==> config.mk <==
export PLATFORM = asap7
export DESIGN_NAME = aes_block_ctrl_flat
export DESIGN_NICKNAME = d
export VERILOG_FILES = /design/src/rtl/aes_block_ctrl_if.sv /design/src/rtl/aes_block_ctrl.sv /design/src/flat_wrapper.sv
export SDC_FILE = /design/constraint.sdc
export NUM_CORES = 1
export LEC_CHECK = 0
export ABC_AREA = 1
export BUFFER_PORTS_ARGS = -buffer_cell BUFx2_ASAP7_75t_R
export CELL_PAD_IN_SITES_DETAIL_PLACEMENT = 0
export CELL_PAD_IN_SITES_GLOBAL_PLACEMENT = 1
export CORE_AREA = 2 2 34.1 34.3
export CORNER = BC
export CTS_BUF_LIST = BUFx16f_ASAP7_75t_R
export DETAILED_ROUTE_END_ITERATION = 10
export DIE_AREA = 0 0 36.1 36.3
export GPL_TIMING_DRIVEN = 0
export PLACE_DENSITY_LB_ADDON = 0.1
export SYNTH_ARGS = -nofsm -noshare
export SYNTH_HDL_FRONTEND = slang
export SYNTH_SLANG_ARGS = --single-unit
export TNS_END_PERCENT = 30
==> constraint.sdc <==
# times in ps, capacitances in fF
create_clock -name clk -period 196 [get_ports clk]
set_input_delay 39.2 -clock clk [delete_from_list [all_inputs] [get_ports clk]]
set_output_delay 39.2 -clock clk [all_outputs]
set_load 3 [all_outputs]
==> src/rtl/aes_block_ctrl_if.sv <==
// Job/result stream bundle between the command FIFO side (master) and the
// AES block controller (slave). Input jobs and output results each use a
// valid/ready handshake.
interface aes_block_ctrl_if #(
  parameter int BLK_S = 128
);
  logic             in_valid;
  logic             in_ready;
  logic             in_decrypt;
  logic             in_key256;
  logic [BLK_S-1:0] in_block;
  logic             out_valid;
  logic             out_ready;
  logic [BLK_S-1:0] out_block;
  logic             out_decrypt;

  modport master (
    output in_valid, in_decrypt, in_key256, in_block, out_ready,
    input  in_ready, out_valid, out_block, out_decrypt
  );

  modport slave (
    input  in_valid, in_decrypt, in_key256, in_block, out_ready,
    output in_ready, out_valid, out_block, out_decrypt
  );
endinterface

==> src/rtl/aes_block_ctrl.sv <==
// AES block controller: accepts one encrypt/decrypt job at a time, kicks the
// cipher or decipher core, muxes the active core's round-key index onto the
// shared round-key SRAM read port and holds the result until taken.
// Optional watchdog: define AES_CTRL_TIMEOUT_EN to abort a job whose core
// never signals completion (err pulses, no result is produced).
//
// state | meaning
// IDLE  | waiting for a job; in_ready = !key_busy
// START | one-cycle enable pulse to the selected core
// RUN   | core iterating rounds; waiting for its en_o
// DONE  | result held on the output until out_ready
module aes_block_ctrl #(
  parameter int BLK_S    = 128,
  parameter int KEY_NO_W = 4
`ifdef AES_CTRL_TIMEOUT_EN
  , parameter int TIMEOUT_CYCLES = 31
`endif
) (
  input  logic                clk,
  input  logic                reset,
  aes_block_ctrl_if.slave     bus,
  input  logic                key_busy,
  output logic                err,
  output logic                c_en,
  output logic [KEY_NO_W-1:0] c_rounds_total,
  output logic [BLK_S-1:0]    c_plaintext,
  input  logic [BLK_S-1:0]    c_ciphertext,
  input  logic [KEY_NO_W-1:0] c_round_key_no,
  input  logic                c_en_o,
  output logic                d_en,
  output logic [KEY_NO_W-1:0] d_rounds_total,
  output logic [BLK_S-1:0]    d_ciphertext,
  input  logic [BLK_S-1:0]    d_plaintext,
  input  logic [KEY_NO_W-1:0] d_round_key_no,
  input  logic                d_en_o,
  output logic [KEY_NO_W:0]   key_sram_addr,
  input  logic [BLK_S-1:0]    key_sram_rdata,
  output logic [BLK_S-1:0]    round_key
);

  localparam logic [KEY_NO_W-1:0] NR_128 = KEY_NO_W'(10);
  localparam logic [KEY_NO_W-1:0] NR_256 = KEY_NO_W'(14);

  typedef enum logic [1:0] {IDLE, START, RUN, DONE} state_t;

  state_t             state;
  logic               op_q;
  logic               key256_q;
  logic               out_valid_q;
  logic [BLK_S-1:0]   out_block_q;
  logic               out_decrypt_q;
  logic               in_ready_w;
  logic               sel_en_o;
  logic [BLK_S-1:0]   sel_out;
  logic [KEY_NO_W-1:0] nr_sel;

  // Acceptance is combinational so a key_busy drop can be taken the same cycle.
  assign in_ready_w = (state == IDLE) && !key_busy && !reset;
  assign sel_en_o   = op_q ? d_en_o : c_en_o;
  assign sel_out    = op_q ? d_plaintext : c_ciphertext;
  assign nr_sel     = bus.in_key256 ? NR_256 : NR_128;

  assign bus.in_ready    = in_ready_w;
  assign bus.out_valid   = out_valid_q;
  assign bus.out_block   = out_block_q;
  assign bus.out_decrypt = out_decrypt_q;

  // The SRAM port always follows the core chosen by the latched operation.
  assign key_sram_addr = {key256_q, op_q ? d_round_key_no : c_round_key_no};
  assign round_key     = key_sram_rdata;

`ifdef AES_CTRL_TIMEOUT_EN
  localparam logic [4:0] TMO_LAST = 5'(TIMEOUT_CYCLES - 1);
  logic [4:0] tmo_cnt;
  logic       err_q;
  assign err = err_q;
`else
  assign err = 1'b0;
`endif

  // Job sequencer with registered core enables and result hold.
  always_ff @(posedge clk) begin
    if (reset) begin
      state          <= IDLE;
      op_q           <= 1'b0;
      key256_q       <= 1'b0;
      c_en           <= 1'b0;
      d_en           <= 1'b0;
      c_rounds_total <= '0;
      d_rounds_total <= '0;
      c_plaintext    <= '0;
      d_ciphertext   <= '0;
      out_valid_q    <= 1'b0;
      out_block_q    <= '0;
      out_decrypt_q  <= 1'b0;
`ifdef AES_CTRL_TIMEOUT_EN
      tmo_cnt        <= '0;
      err_q          <= 1'b0;
`endif
    end else begin
      c_en <= 1'b0;
      d_en <= 1'b0;
`ifdef AES_CTRL_TIMEOUT_EN
      err_q <= 1'b0;
`endif
      case (state)
        IDLE: begin
          if (bus.in_valid && in_ready_w) begin
            op_q     <= bus.in_decrypt;
            key256_q <= bus.in_key256;
            if (bus.in_decrypt) begin
              d_en           <= 1'b1;
              d_ciphertext   <= bus.in_block;
              d_rounds_total <= nr_sel;
            end else begin
              c_en           <= 1'b1;
              c_plaintext    <= bus.in_block;
              c_rounds_total <= nr_sel;
            end
            state <= START;
          end
        end
        START: begin
`ifdef AES_CTRL_TIMEOUT_EN
          tmo_cnt <= '0;
`endif
          state <= RUN;
        end
        RUN: begin
          if (sel_en_o) begin
            out_block_q   <= sel_out;
            out_decrypt_q <= op_q;
            out_valid_q   <= 1'b1;
            state         <= DONE;
          end
`ifdef AES_CTRL_TIMEOUT_EN
          else if (tmo_cnt == TMO_LAST) begin
            err_q <= 1'b1;
            state <= IDLE;
          end else begin
            tmo_cnt <= tmo_cnt + 5'd1;
          end
`endif
        end
        DONE: begin
          if (bus.out_ready) begin
            out_valid_q <= 1'b0;
            state       <= IDLE;
          end
        end
        default: state <= IDLE;
      endcase
    end
  end

endmodule

==> src/flat_wrapper.sv <==
// flat-port wrapper written by rule: the top's interface ports become plain ports
module aes_block_ctrl_flat 
#(
  parameter int BLK_S    = 128,
  parameter int KEY_NO_W = 4

)
  (clk, reset, key_busy, err, c_en, c_rounds_total, c_plaintext, c_ciphertext, c_round_key_no, c_en_o, d_en, d_rounds_total, d_ciphertext, d_plaintext, d_round_key_no, d_en_o, key_sram_addr, key_sram_rdata, round_key, bus_in_valid, bus_in_decrypt, bus_in_key256, bus_in_block, bus_out_ready, bus_in_ready, bus_out_valid, bus_out_block, bus_out_decrypt);
  aes_block_ctrl_if #(.BLK_S(BLK_S)) bus_i ();
  input  logic clk;
  input  logic reset;
  input  logic key_busy;
  output logic err;
  output logic c_en;
  output logic [KEY_NO_W-1:0] c_rounds_total;
  output logic [BLK_S-1:0] c_plaintext;
  input  logic [BLK_S-1:0] c_ciphertext;
  input  logic [KEY_NO_W-1:0] c_round_key_no;
  input  logic c_en_o;
  output logic d_en;
  output logic [KEY_NO_W-1:0] d_rounds_total;
  output logic [BLK_S-1:0] d_ciphertext;
  input  logic [BLK_S-1:0] d_plaintext;
  input  logic [KEY_NO_W-1:0] d_round_key_no;
  input  logic d_en_o;
  output logic [KEY_NO_W:0] key_sram_addr;
  input  logic [BLK_S-1:0] key_sram_rdata;
  output logic [BLK_S-1:0] round_key;
  input wire logic [$bits(bus_i.in_valid)-1:0] bus_in_valid;
  input wire logic [$bits(bus_i.in_decrypt)-1:0] bus_in_decrypt;
  input wire logic [$bits(bus_i.in_key256)-1:0] bus_in_key256;
  input wire logic [$bits(bus_i.in_block)-1:0] bus_in_block;
  input wire logic [$bits(bus_i.out_ready)-1:0] bus_out_ready;
  output wire logic [$bits(bus_i.in_ready)-1:0] bus_in_ready;
  output wire logic [$bits(bus_i.out_valid)-1:0] bus_out_valid;
  output wire logic [$bits(bus_i.out_block)-1:0] bus_out_block;
  output wire logic [$bits(bus_i.out_decrypt)-1:0] bus_out_decrypt;
  assign bus_i.in_valid = bus_in_valid;
  assign bus_i.in_decrypt = bus_in_decrypt;
  assign bus_i.in_key256 = bus_in_key256;
  assign bus_i.in_block = bus_in_block;
  assign bus_i.out_ready = bus_out_ready;
  assign bus_in_ready = bus_i.in_ready;
  assign bus_out_valid = bus_i.out_valid;
  assign bus_out_block = bus_i.out_block;
  assign bus_out_decrypt = bus_i.out_decrypt;
  aes_block_ctrl #(.BLK_S(BLK_S), .KEY_NO_W(KEY_NO_W)) u_core (.clk(clk), .reset(reset), .bus(bus_i), .key_busy(key_busy), .err(err), .c_en(c_en), .c_rounds_total(c_rounds_total), .c_plaintext(c_plaintext), .c_ciphertext(c_ciphertext), .c_round_key_no(c_round_key_no), .c_en_o(c_en_o), .d_en(d_en), .d_rounds_total(d_rounds_total), .d_ciphertext(d_ciphertext), .d_plaintext(d_plaintext), .d_round_key_no(d_round_key_no), .d_en_o(d_en_o), .key_sram_addr(key_sram_addr), .key_sram_rdata(key_sram_rdata), .round_key(round_key));
endmodule
[Word level (Yosys, flattened, before mapping)]
Index checks and enable logic that the tools add are counted.
Word-level totals
  word-level logic and storage cells: 48
  register bits: 400
Operators by class
  eq/ne operators: 6
  reductions and logical operators: 14
  bitwise operators: 3
  muxes and demuxes: 13
Operator list (count)
  $mux W128: 1
  $reduce_and A3 Y1: 4
  $pmux W2 S4: 1
  $mux W2: 3
  $mux W1: 5
  $eq A2 B2 Y1 const B: 2
  $mux W4: 1
  $ne A2 B2 Y1 const B: 2
  $reduce_and A2 Y1: 2
  $logic_and A1 B1 Y1: 3
  $mux W3: 1
  $not A1 Y1: 3
  $reduce_or A3 Y1: 1
  $eq A2 B1 Y1 const B: 1
  $logic_not A1 Y1: 2
  $logic_not A2 Y1: 1
  $ne A2 B1 Y1 const B: 1
  $pmux W1 S2: 1
  $reduce_bool A2 Y1: 1

[Depth between registers and ports, before layout]
Gate-level depths: netlist of the first run.
  word-level depth: 6
  gate-level depth with buffers: 8
  mapped depth without buffers: 5

[Least setup slack after synthesis of the first run]
Ideal clock, no wire load.
  kind: register to register
  from: register u_core.state[0]
  to: register u_core.out_block_q[77], in the netlist u_core.bus.out_block[77]
  data required time: 180.9 ps
  path slack: 9.5 ps
  arrival time: 171.4 ps
  buffers on the path: 2
  stages on the path, launching flop included: 8
  cell sequence: DFFHQNx1 -> INVx1 -> NOR2x1 -> OAI21x1 -> BUFx3 -> BUFx2 -> AOI21x1 -> OA21x2
Between the ends
  word-level cells in the longest chain between the ends: 2
Ends and longest elaborated chain
  start, declared: line aes_block_ctrl.sv:46  | state_t state;
  start signal, assigned: line aes_block_ctrl.sv:84  | state <= IDLE;
  start signal, assigned: line aes_block_ctrl.sv:120  | state <= START;
  start signal, assigned: line aes_block_ctrl.sv:127  | state <= RUN;
  $eq A2 B2 Y1: line aes_block_ctrl.sv:106  | case (state)
  $reduce_and A2 Y1 (no line)
  end signal, assigned: line aes_block_ctrl.sv:131  | out_block_q <= sel_out;
  end, declared: line aes_block_ctrl.sv:50  | logic [BLK_S-1:0] out_block_q;
Every way passes these cells.
A chain may end at the register's enable or synchronous reset.

[Worst setup path in the final report of the first run]
  from: register u_core.op_q
  to: output port key_sram_addr[3]
Between the ends
  word-level cells in the longest chain between the ends: 1
Ends and longest elaborated chain
  start, declared: line aes_block_ctrl.sv:47  | logic op_q;
  start signal, assigned: line aes_block_ctrl.sv:109  | op_q <= bus.in_decrypt;
  $mux W4: line aes_block_ctrl.sv:69  | assign key_sram_addr = {key256_q, op_q ? d_round_key_no : c_round_key_no};
  end, declared: line flat_wrapper.sv:26  | output logic [KEY_NO_W:0] key_sram_addr;
Every way passes these cells.

==> results of run 1 <==
## stage by stage
| step | cell area [µm²] | util [%] | power [mW] |
|---|---|---|---|
| 6_report | 448 | 43.6 | 7.61 |
| 5_1_grt | 448 | 43.6 | 7.81 |
| 4_1_cts | 439 | 42.6 | 7.59 |
| 3_5_place_dp | 392 | 38.1 | 4.97 |
| 3_3_place_gp | 392 | 38.1 | 4.97 |
| 2_1_floorplan | 316 | - | 4.41 |
## registers in the layout, summed over array words and instances (netlist names)
signal,count
u_core.d_ciphertext,128
u_core.c_en,1
u_core.d_rounds_total,2
u_core.key256_q,1
u_core.bus.out_decrypt,1
u_core.d_en,1
u_core.c_rounds_total,2
u_core.op_q,1
u_core.bus.out_block,128
u_core.bus.out_valid,1
u_core.c_plaintext,128
u_core.state,2
## layout make-up
| cell class | instances | area, µm² |
|---|---|---|
| Tie cell | 3 | 0.131 |
| Clock buffer | 26 | 8.34 |
| Timing Repair Buffer | 1404 | 107 |
| Inverter | 401 | 17.7 |
| Buffer | 348 | 34.0 |
| Tap cell | 298 | 8.69 |
| Fill cell | 5529 | 581 |
| Sequential cell | 396 | 115 |
| Clock inverter | 14 | 0.962 |
| Multi-Input combinational cell | 1320 | 156 |
## layout by cell type, fill, tap and decap left out, types with 3 or more instances in the layout
cell         n
AND2x2     130
AND2x4       3
AO21x1     133
AOI21x1    388
BUFx12f     38
BUFx16f     26
BUFx2     1602
BUFx3       37
BUFx4f       4
BUFx6f      68
DFFHQNx1   395
INVx1      399
INVx2        8
INVx3        5
NAND3x1    259
NOR2x1       7
OA21x2     130
OAI21x1    261
TIELOx1      3
## power breakdown
part / switching (mW) / total (mW) / internal, mW / leakage, nW
logic: 1.02 / 1.93 / 0.912 / 232
clock network: 1.18 / 2.43 / 1.24 / 9.10
registers: 0.0541 / 3.26 / 3.20 / 65.2
## cell families after synthesis
group / Yosys count
AOI/OAI and AO/OA: 916
buffers and inverters: 751
and+or+nand+nor: 404
DFF: 396
other: 1
## worst max-delay path: cells and delay by family (launching register included)
family / cells / cell delay [ps]
buffers and inverters: 3 / 50
AOI/OAI and AO/OA: 1 / 19
and+or+nand+nor: 1 / 14
DFF: 1 / 38
## worst paths after layout
check	start	cells after the start	to	slack, ps
max	u_core.op_q	5	key_sram_addr[3]	-33
min	bus_in_block[106]	4	u_core.d_ciphertext[106]	7
max reg2reg	u_core.op_q	11	u_core.bus.out_block[7]	-23
min reg2reg	u_core.key256_q	1	u_core.key256_q	38
## layer usage
metal	vias up	wire length (µm)	share of wire (%)	global-route usage (%)
M6	4	25	0.20	0.202
M4	664	1690	13	7.07
M7	-	18	0.14	0.140
M2	14500	4350	35	21.0
M3	1807	5410	43	20.4
M5	10	1050	8.4	4.86
M1	10700	-	-	-
## what timing repair did
action	4_1_cts	5_1_grt
resized for setup	142	155
cloned	4	17
endpoints found under the setup margin	301	391
setup buffers	15	15
hold endpoints to repair	388	0
hold buffers	430	0
pin swaps	6	3
==> impl_metrics.csv, run 1 <==
group,metric,value,unit
die,die_h,36.3,µm
timing,worstMarginPinSlew,59.9,ps
yosys,synth-seq-cells,396,
setup_path,crit_path_cell_trace,"BUFx6f -> BUFx12f -> AND2x4 -> AO21x1 -> BUFx3",
die,start_util,30.7,%
min_path,hold_path_class,"primary input to flop",
finish,drive_above_1_share,52.7,%
yosys,ys.flop_type,"DFFHQNx1",
finish,syn_to_final_growth,41.8,%
clocking,clkTransAtPathRegs,19,ps
timing,fin_hold_ws,6.59,ps
clocking,cts_root_buffer,"BUFx16f",
die,dieArea,1310,µm²
die,die-width,36.1,µm
global_route,grt_pass1_wl,17300,µm
yosys,synth_compound_area_share,32.1,%
timing,setup-violations-final,135,
timing,relSlewSlack,81.3,%
finish,nets,4426,
timing,rsz0062_at_grt,"yes",
route,detail_route.wl_per_cell,2.98,µm
placement,gp_congestion,0.611,
timing,drv_slew,0,
die,fp-row-count,119,
timing,hold_viol_final,0,
job,maxCapViolations,0,
clocking,tritoncts,"done",
setup_path,cp_max_fo,5,
setup_path,endpoint_kind,"output port",
yosys,synth_fa_ha_area_share,0,%
finish,fin_cells,4210,
global_route,grt_util_all_layers,10.8,%
timing,period_minus_slack,229,ps
timing,setup_slack,-33.0,ps
run_status,violations,"negative setup slack",
yosys,avgSynthCellArea,0.128,µm²
placement,dpl.hpwl,10400,µm
route,first_pass_iters,4,
setup_path,crit_slowest_cell,"DFFHQNx1",
yosys,yosys.area.top_type,"DFFHQNx1",
clocking,cts.path.max_buffers,3,
yosys,synth_comb_area_leader,"compound AO/OA/AOI/OAI gates",
route,drc,0,
yosys,synth-simple-area-share,17.3,%
yosys,yosysMostFrequentCell,"INVx1",
timing,clock_skew,6.09,ps
setup_path,critPathLaunchType,"flop",
yosys,ys.warnings.count,1,
placement,numPortBuffers,926,
route,vias,27700,
timing,post-route-period-util,117,%
clocking,h-tree-depth,1,
route,vias_per_cell,6.57,
die,core,1030,µm²
clocking,clock_latency,62,ps
route,drt_wl_total,12500,µm
route,ant_nets,0,
clocking,cts_made_buffers,23,
placement,dp.cells,3694,
global_route,grt_max_degree,24,
run_status,status,"finished, violations left",
timing,clock.fmax,4370,MHz
route,drtIter0Drc,273,
setup_path,crit_type,"flop to output port",
yosys,synth_area,316,µm²
yosys,yosysTopAreaCellShare,36.5,%
placement,dp_slack,-43.2,ps
yosys,synth.distinct_cells,22,
clocking,cts_sinks,396,
global_route,grt_pass1_vias,26300,
power_and_ir_drop,leakagePower,307,nW
yosys,synth_xor_xnor_area_share,0,%
timing,finalSetupTns,-2464,ps
yosys,ys_seq_area_share,36.5,%
setup_path,cp.required,157,ps
finish,diodes,0,
setup_path,cp_slowest_stage_delay,38,ps
power_and_ir_drop,powerDensity,17000,nW/µm²
yosys,synth_commonest_cells,"400 x INVx1, 396 x DFFHQNx1, 388 x AOI21x1",
power_and_ir_drop,ir_worst_vdd,8.71,mV
setup_path,worstPathArrival,190,ps
yosys,synthArstFlopShare,0,%
yosys,netlist_top_cells_area,"DFFHQNx1 37%, AOI21x1 14%, NAND3x1 13%",
die,boundaryPins,1060,
global_route,overflow,0,
yosys,syn-instance-count,2468,
Note: power is estimated with default switching activity, not from simulation.
==> inputs of run 2 (changes only) <==
- RECOVER_POWER: not set -> 50
==> run 2 against run 1 <==
The flow still finishes with violations (negative setup slack); clock-buffer cell count unchanged; sequential share of layout area about the same; fmax about the same; via count about the same; register-to-register slack about the same; largest power group unchanged; core utilization about the same; worst hold slack about the same; critical path depth unchanged; die area unchanged.
==> impl_metrics.csv, run 2 (synthesis gave the netlist of run 1 again) <==
group,metric,value,unit
clocking,cts_root_buffer,"BUFx16f",
setup_path,cp_max_fo,5,
die,start_util,30.7,%
global_route,grt_max_degree,24,
clocking,cts_sinks,396,
power_and_ir_drop,powerDensity,17000,nW/µm²
placement,gp_congestion,0.611,
die,die_h,36.3,µm
job,maxCapViolations,0,
clocking,tritoncts,"done",
run_status,status,"finished, violations left",
route,vias_per_cell,6.57,
finish,diodes,0,
power_and_ir_drop,power_frac_comb,25.3,%
placement,dpl.hpwl,10400,µm
timing,fin_hold_ws,6.61,ps
setup_path,crit_type,"flop to output port",
timing,relSlewSlack,79.6,%
route,vias,27600,
clocking,h-tree-depth,1,
timing,clock.fmax,4370,MHz
power_and_ir_drop,ir_worst_vdd,8.71,mV
timing,setup-violations-final,202,
power_and_ir_drop,clock_power_share,31.9,%
global_route,grt_pass1_vias,26300,
die,core,1030,µm²
finish,layout_commonest_cell,"BUFx2",
timing,setup_slack,-33.0,ps
clocking,cts_made_buffers,23,
global_route,grt_pass1_wl,17300,µm
min_path,hold_path_class,"primary input to flop",
global_route,grt_util_all_layers,10.8,%
route,first_pass_iters,4,
finish,syn_to_final_growth,41.8,%
route,drc,0,
route,drtIter0Drc,263,
die,boundaryPins,1060,
timing,rsz0062_at_grt,"yes",
power_and_ir_drop,internal_power,5.35,mW
clocking,clock_latency,62,ps
global_route,overflow,0,
setup_path,cp.required,157,ps
power_and_ir_drop,leakagePower,306,nW
run_status,violations,"negative setup slack",
setup_path,endpoint_kind,"output port",
placement,post_dp_cell_area,392,µm²
timing,period_minus_slack,229,ps
timing,drv_slew,0,
power_and_ir_drop,design_power_total,7.61,mW
power_and_ir_drop,seq_power_share,42.8,%
route,detail_route.wl_per_cell,2.98,µm
setup_path,critPathLaunchType,"flop",
power_and_ir_drop,net-switching-power,2.25,mW
power_and_ir_drop,p_sw_share,29.6,%
clocking,clkTransAtPathRegs,19,ps
clocking,cts.path.max_buffers,3,
route,ant_nets,0,
finish,nets,4426,
timing,clock_skew,6.07,ps
finish,final_area,448,µm²
route,drt_wl_total,12500,µm
timing,hold_viol_final,0,
placement,numPortBuffers,926,
timing,post-route-period-util,117,%
timing,worstMarginPinSlew,65.3,ps
die,die-width,36.1,µm
die,fp-row-count,119,
setup_path,worstPathArrival,190,ps
finish,mostFrequentLayoutCells,"1605 x BUFx2, 399 x INVx1, 395 x DFFHQNx1, 388 x AOI21x1, 261 x OAI21x1",
die,dieArea,1310,µm²
finish,drive_above_1_share,52.7,%
-- run 2: area by class of cell --
type,count,area [µm²]
fillers,5532,581
multi-input cells,1320,156
flip-flops and latches,396,115
repair buffers,1404,107
plain buffers,348,33.9
inverters,401,17.7
well taps,298,8.69
clock buffers,26,8.34
clock inverters,14,0.962
tie cells,3,0.131
-- run 2: path summary, 6_finish.rpt --
kind / startpoint / end / slack, ps / depth (start not counted)
setup / recovery: u_core.op_q / key_sram_addr[3] / -33 / 5
hold / removal: bus_in_block[106] / u_core.d_ciphertext[106] / 7 / 4
setup reg to reg: u_core.op_q / u_core.bus.out_block[7] / -23 / 11
hold reg to reg: u_core.key256_q / u_core.key256_q / 38 / 1
-- run 2: repair_timing --
action	4_1_cts	5_1_grt
hold buffers	430	0
endpoints found under the setup margin	301	391
gates cloned	4	17
pin swaps	6	3
setup buffers	15	15
endpoints found under the hold margin	388	0
gates resized for setup	142	155
-- run 2: per-stage QoR --
stage / util, % / setup TNS (ps) / cells / setup slack (ps)
detailed placement: 38.1 / -5084 / 3694 / -43.2
finish: 43.6 / -3210 / 4210 / -33.0
floorplan: - / 0 / 2470 / 9.53
CTS: 42.6 / -3033 / 4182 / -38.3
global placement: 38.1 / -5000 / 3694 / -44.1
global route: 43.6 / -6655 / 4210 / -39.9
-- run 2: power groups by stage --
| stage | Clock, mW | Combinational [mW] | Sequential [mW] |
|---|---|---|---|
| floorplan | 0 | 1.05 | 3.35 |
| global placement | 0 | 1.61 | 3.36 |
| detailed placement | 0 | 1.61 | 3.36 |
| CTS | 2.45 | 1.87 | 3.26 |
| global route | 2.54 | 2.01 | 3.26 |
| finish | 2.43 | 1.93 | 3.26 |
-- run 2: metal layers --
| metal | part of all wire (%) | routed length (µm) | vias to the layer above | track usage [%] |
|---|---|---|---|---|
| M1 | - | - | 10700 | - |
| M2 | 35 | 4340 | 14500 | 21.0 |
| M3 | 43 | 5410 | 1802 | 20.4 |
| M4 | 13 | 1680 | 666 | 7.07 |
| M5 | 8.4 | 1060 | 10 | 4.86 |
| M6 | 0.20 | 25 | 4 | 0.202 |
| M7 | 0.14 | 18 | - | 0.140 |
-- run 2: critical path: stages, from the launching register on --
cell      delay (ps)
DFFHQNx1          38
BUFx6f            18
BUFx12f           15
AND2x4            14
AO21x1            19
BUFx3             17
==> inputs of run 3 (changes only) <==
- CORE_AREA: 2 2 34.1 34.3 -> 2 2 34.5 34.7
- DIE_AREA: 0 0 36.1 36.3 -> 0 0 36.5 36.7
- clock period: 196 -> 200 ps (I/O delays scaled with it)
==> run 3 against run 2 <==
The flow still finishes with violations (negative setup slack); power down 2.1%; clock skew up 0.99 ps; wire length up 2.0%; critical endpoint is now key_sram_addr[0]; largest power group unchanged.
==> impl_metrics.csv, run 3 (synthesis gave the netlist of run 1 again) <==
group,metric,value,unit
run_status,status,"finished, violations left",
run_status,violations,"negative setup slack",
die,dieArea,1340,µm²
setup_path,worstPathArrival,189,ps
timing,setup-violations-final,191,
timing,fin_hold_ws,7.20,ps
clocking,clkTransAtPathRegs,17,ps
setup_path,ff2ff_path_depth,12,
power_and_ir_drop,leakagePower,298,nW
die,die_h,36.7,µm
setup_path,r2r-end,"u_core.bus.out_block[122]",
setup_path,worst-r2r-setup-slack,-27,ps
power_and_ir_drop,ir_worst_vdd,8.98,mV
timing,post-route-period-util,114,%
job,maxCapViolations,0,
route,vias_per_cell,6.63,
clocking,tritoncts,"done",
finish,multiInputGateArea,156,µm²
setup_path,reg2reg_from,"u_core.op_q",
die,die-width,36.5,µm
die,fp-row-count,120,
die,start_util,30.1,%
clocking,clock_latency,65,ps
route,drc,0,
placement,numPortBuffers,926,
min_path,timing.hold.worst.start,"bus_in_block[109]",
clocking,cts.path.max_buffers,3,
timing,hold_viol_final,0,
placement,gp_congestion,0.601,
global_route,overflow,0,
min_path,min_path_cells,4,
clocking,cts_root_buffer,"BUFx16f",
min_path,hold_path_class,"primary input to flop",
finish,diodes,0,
die,core,1050,µm²
setup_path,cp.required,160,ps
finish,regArea,115,µm²
global_route,grt_max_degree,23,
finish,nets,4325,
setup_path,cp_max_fo,5,
finish,syn_to_final_growth,38.9,%
die,boundaryPins,1060,
route,drt_wl_total,12800,µm
setup_path,critPathLaunchType,"flop",
setup_path,crit_type,"flop to output port",
global_route,grt_util_all_layers,10.8,%
global_route,grt_pass1_wl,17700,µm
finish,layout_commonest_cell,"BUFx2",
placement,dpl.hpwl,10600,µm
timing,period_minus_slack,229,ps
clocking,cts_sinks,396,
route,first_pass_iters,4,
global_route,grt_pass1_vias,26100,
route,detail_route.wl_per_cell,3.11,µm
clocking,h-tree-depth,1,
min_path,hold_end,"u_core.c_plaintext[109]",
timing,drv_slew,0,
setup_path,endpoint_kind,"output port",
timing,setup_slack,-28.5,ps
timing,worstMarginPinSlew,62.1,ps
route,vias,27300,
finish,drive_above_1_share,51.6,%
timing,clock_skew,7.06,ps
power_and_ir_drop,design_power_total,7.45,mW
timing,relSlewSlack,80.6,%
timing,clock.fmax,4380,MHz
route,ant_nets,0,
finish,mostFrequentLayoutCells,"1492 x BUFx2, 395 x INVx1, 395 x DFFHQNx1, 388 x AOI21x1, 261 x OAI21x1",
finish,fillerInstances,5580,
clocking,cts_made_buffers,24,
timing,rsz0062_at_grt,"yes",
power_and_ir_drop,powerDensity,17000,nW/µm²
route,drtIter0Drc,362,
==> run 3: changes by cell type in the layout (fill, tap and decap cells not counted), sizes merged <==
| cell | change |
|---|---|
| BUF | -101 |
| INV | +3 |
==> run 3: final cells by class <==
| type | instances | share of cell area, % |
|---|---|---|
| buffer | 349 | 7.30 |
| clock inverter | 17 | 0.243 |
| clock buffer | 27 | 1.97 |
| tie | 3 | 0.0299 |
| multi-input combinational | 1320 | 35.6 |
| sequential | 396 | 26.3 |
| tap | 301 | 2.00 |
| inverter | 401 | 4.03 |
| timing repair buffer | 1301 | 22.5 |
==> run 3: how the worst max path moves through the flow <==
| stage | startpoint | end | slack [ps] |
|---|---|---|---|
| detailed placement | u_core.op_q | key_sram_addr[2] | -37 |
| CTS | u_core.op_q | key_sram_addr[2] | -38 |
| global placement | u_core.op_q | key_sram_addr[2] | -37 |
| global route | u_core.op_q | key_sram_addr[1] | -38 |
| finish | u_core.op_q | key_sram_addr[0] | -29 |
| floorplan | u_core.state[0] | u_core.bus.out_block[77] | 14 |
==> run 3: worst max-delay path, stage by stage, from the launching register on <==
cell	delay [ps]
DFFHQNx1	39
BUFx6f	18
BUFx12f	14
AND2x2	17
AO21x1	16
BUFx3	15
==> run 3: metrics by stage <==
stage                     instances  utilization, %  setup slack (ps)  area (µm²)  setup TNS (ps)
after floorplan                2470               -              13.5         316               0
after global placement         3697            37.4             -37.5         392           -3232
after detailed placement       3697            37.4             -37.3         392           -3911
after CTS                      4085            40.9             -37.9         429            -499
after global routing           4115            41.8             -37.9         439           -5648
final                          4115            41.8             -28.5         439           -3207
==> run 3: timing repair <==
item                                    4_1_cts  5_1_grt
endpoints found under the setup margin      282      384
pin swaps                                     9        5
cloned                                        3       16
hold buffers                                324        0
setup buffers                                17       16
hold endpoints to repair                    388        0
resized for setup                            81      147
==> run 3: report_power, final <==
part	leakage (nW)	switching (mW)	internal [mW]	total, mW
registers	65.2	0.0530	3.14	3.19
clock network	9.44	1.17	1.26	2.43
logic	224	0.986	0.836	1.82
==> run 3: routing by layer <==
layer	up-vias	wire length, µm	track usage, %
M6	0	0	0
M1	10500	-	-
M4	683	1650	6.79
M2	14400	4620	21.8
M5	4	1080	5.20
M3	1748	5440	19.8
M7	-	0	0
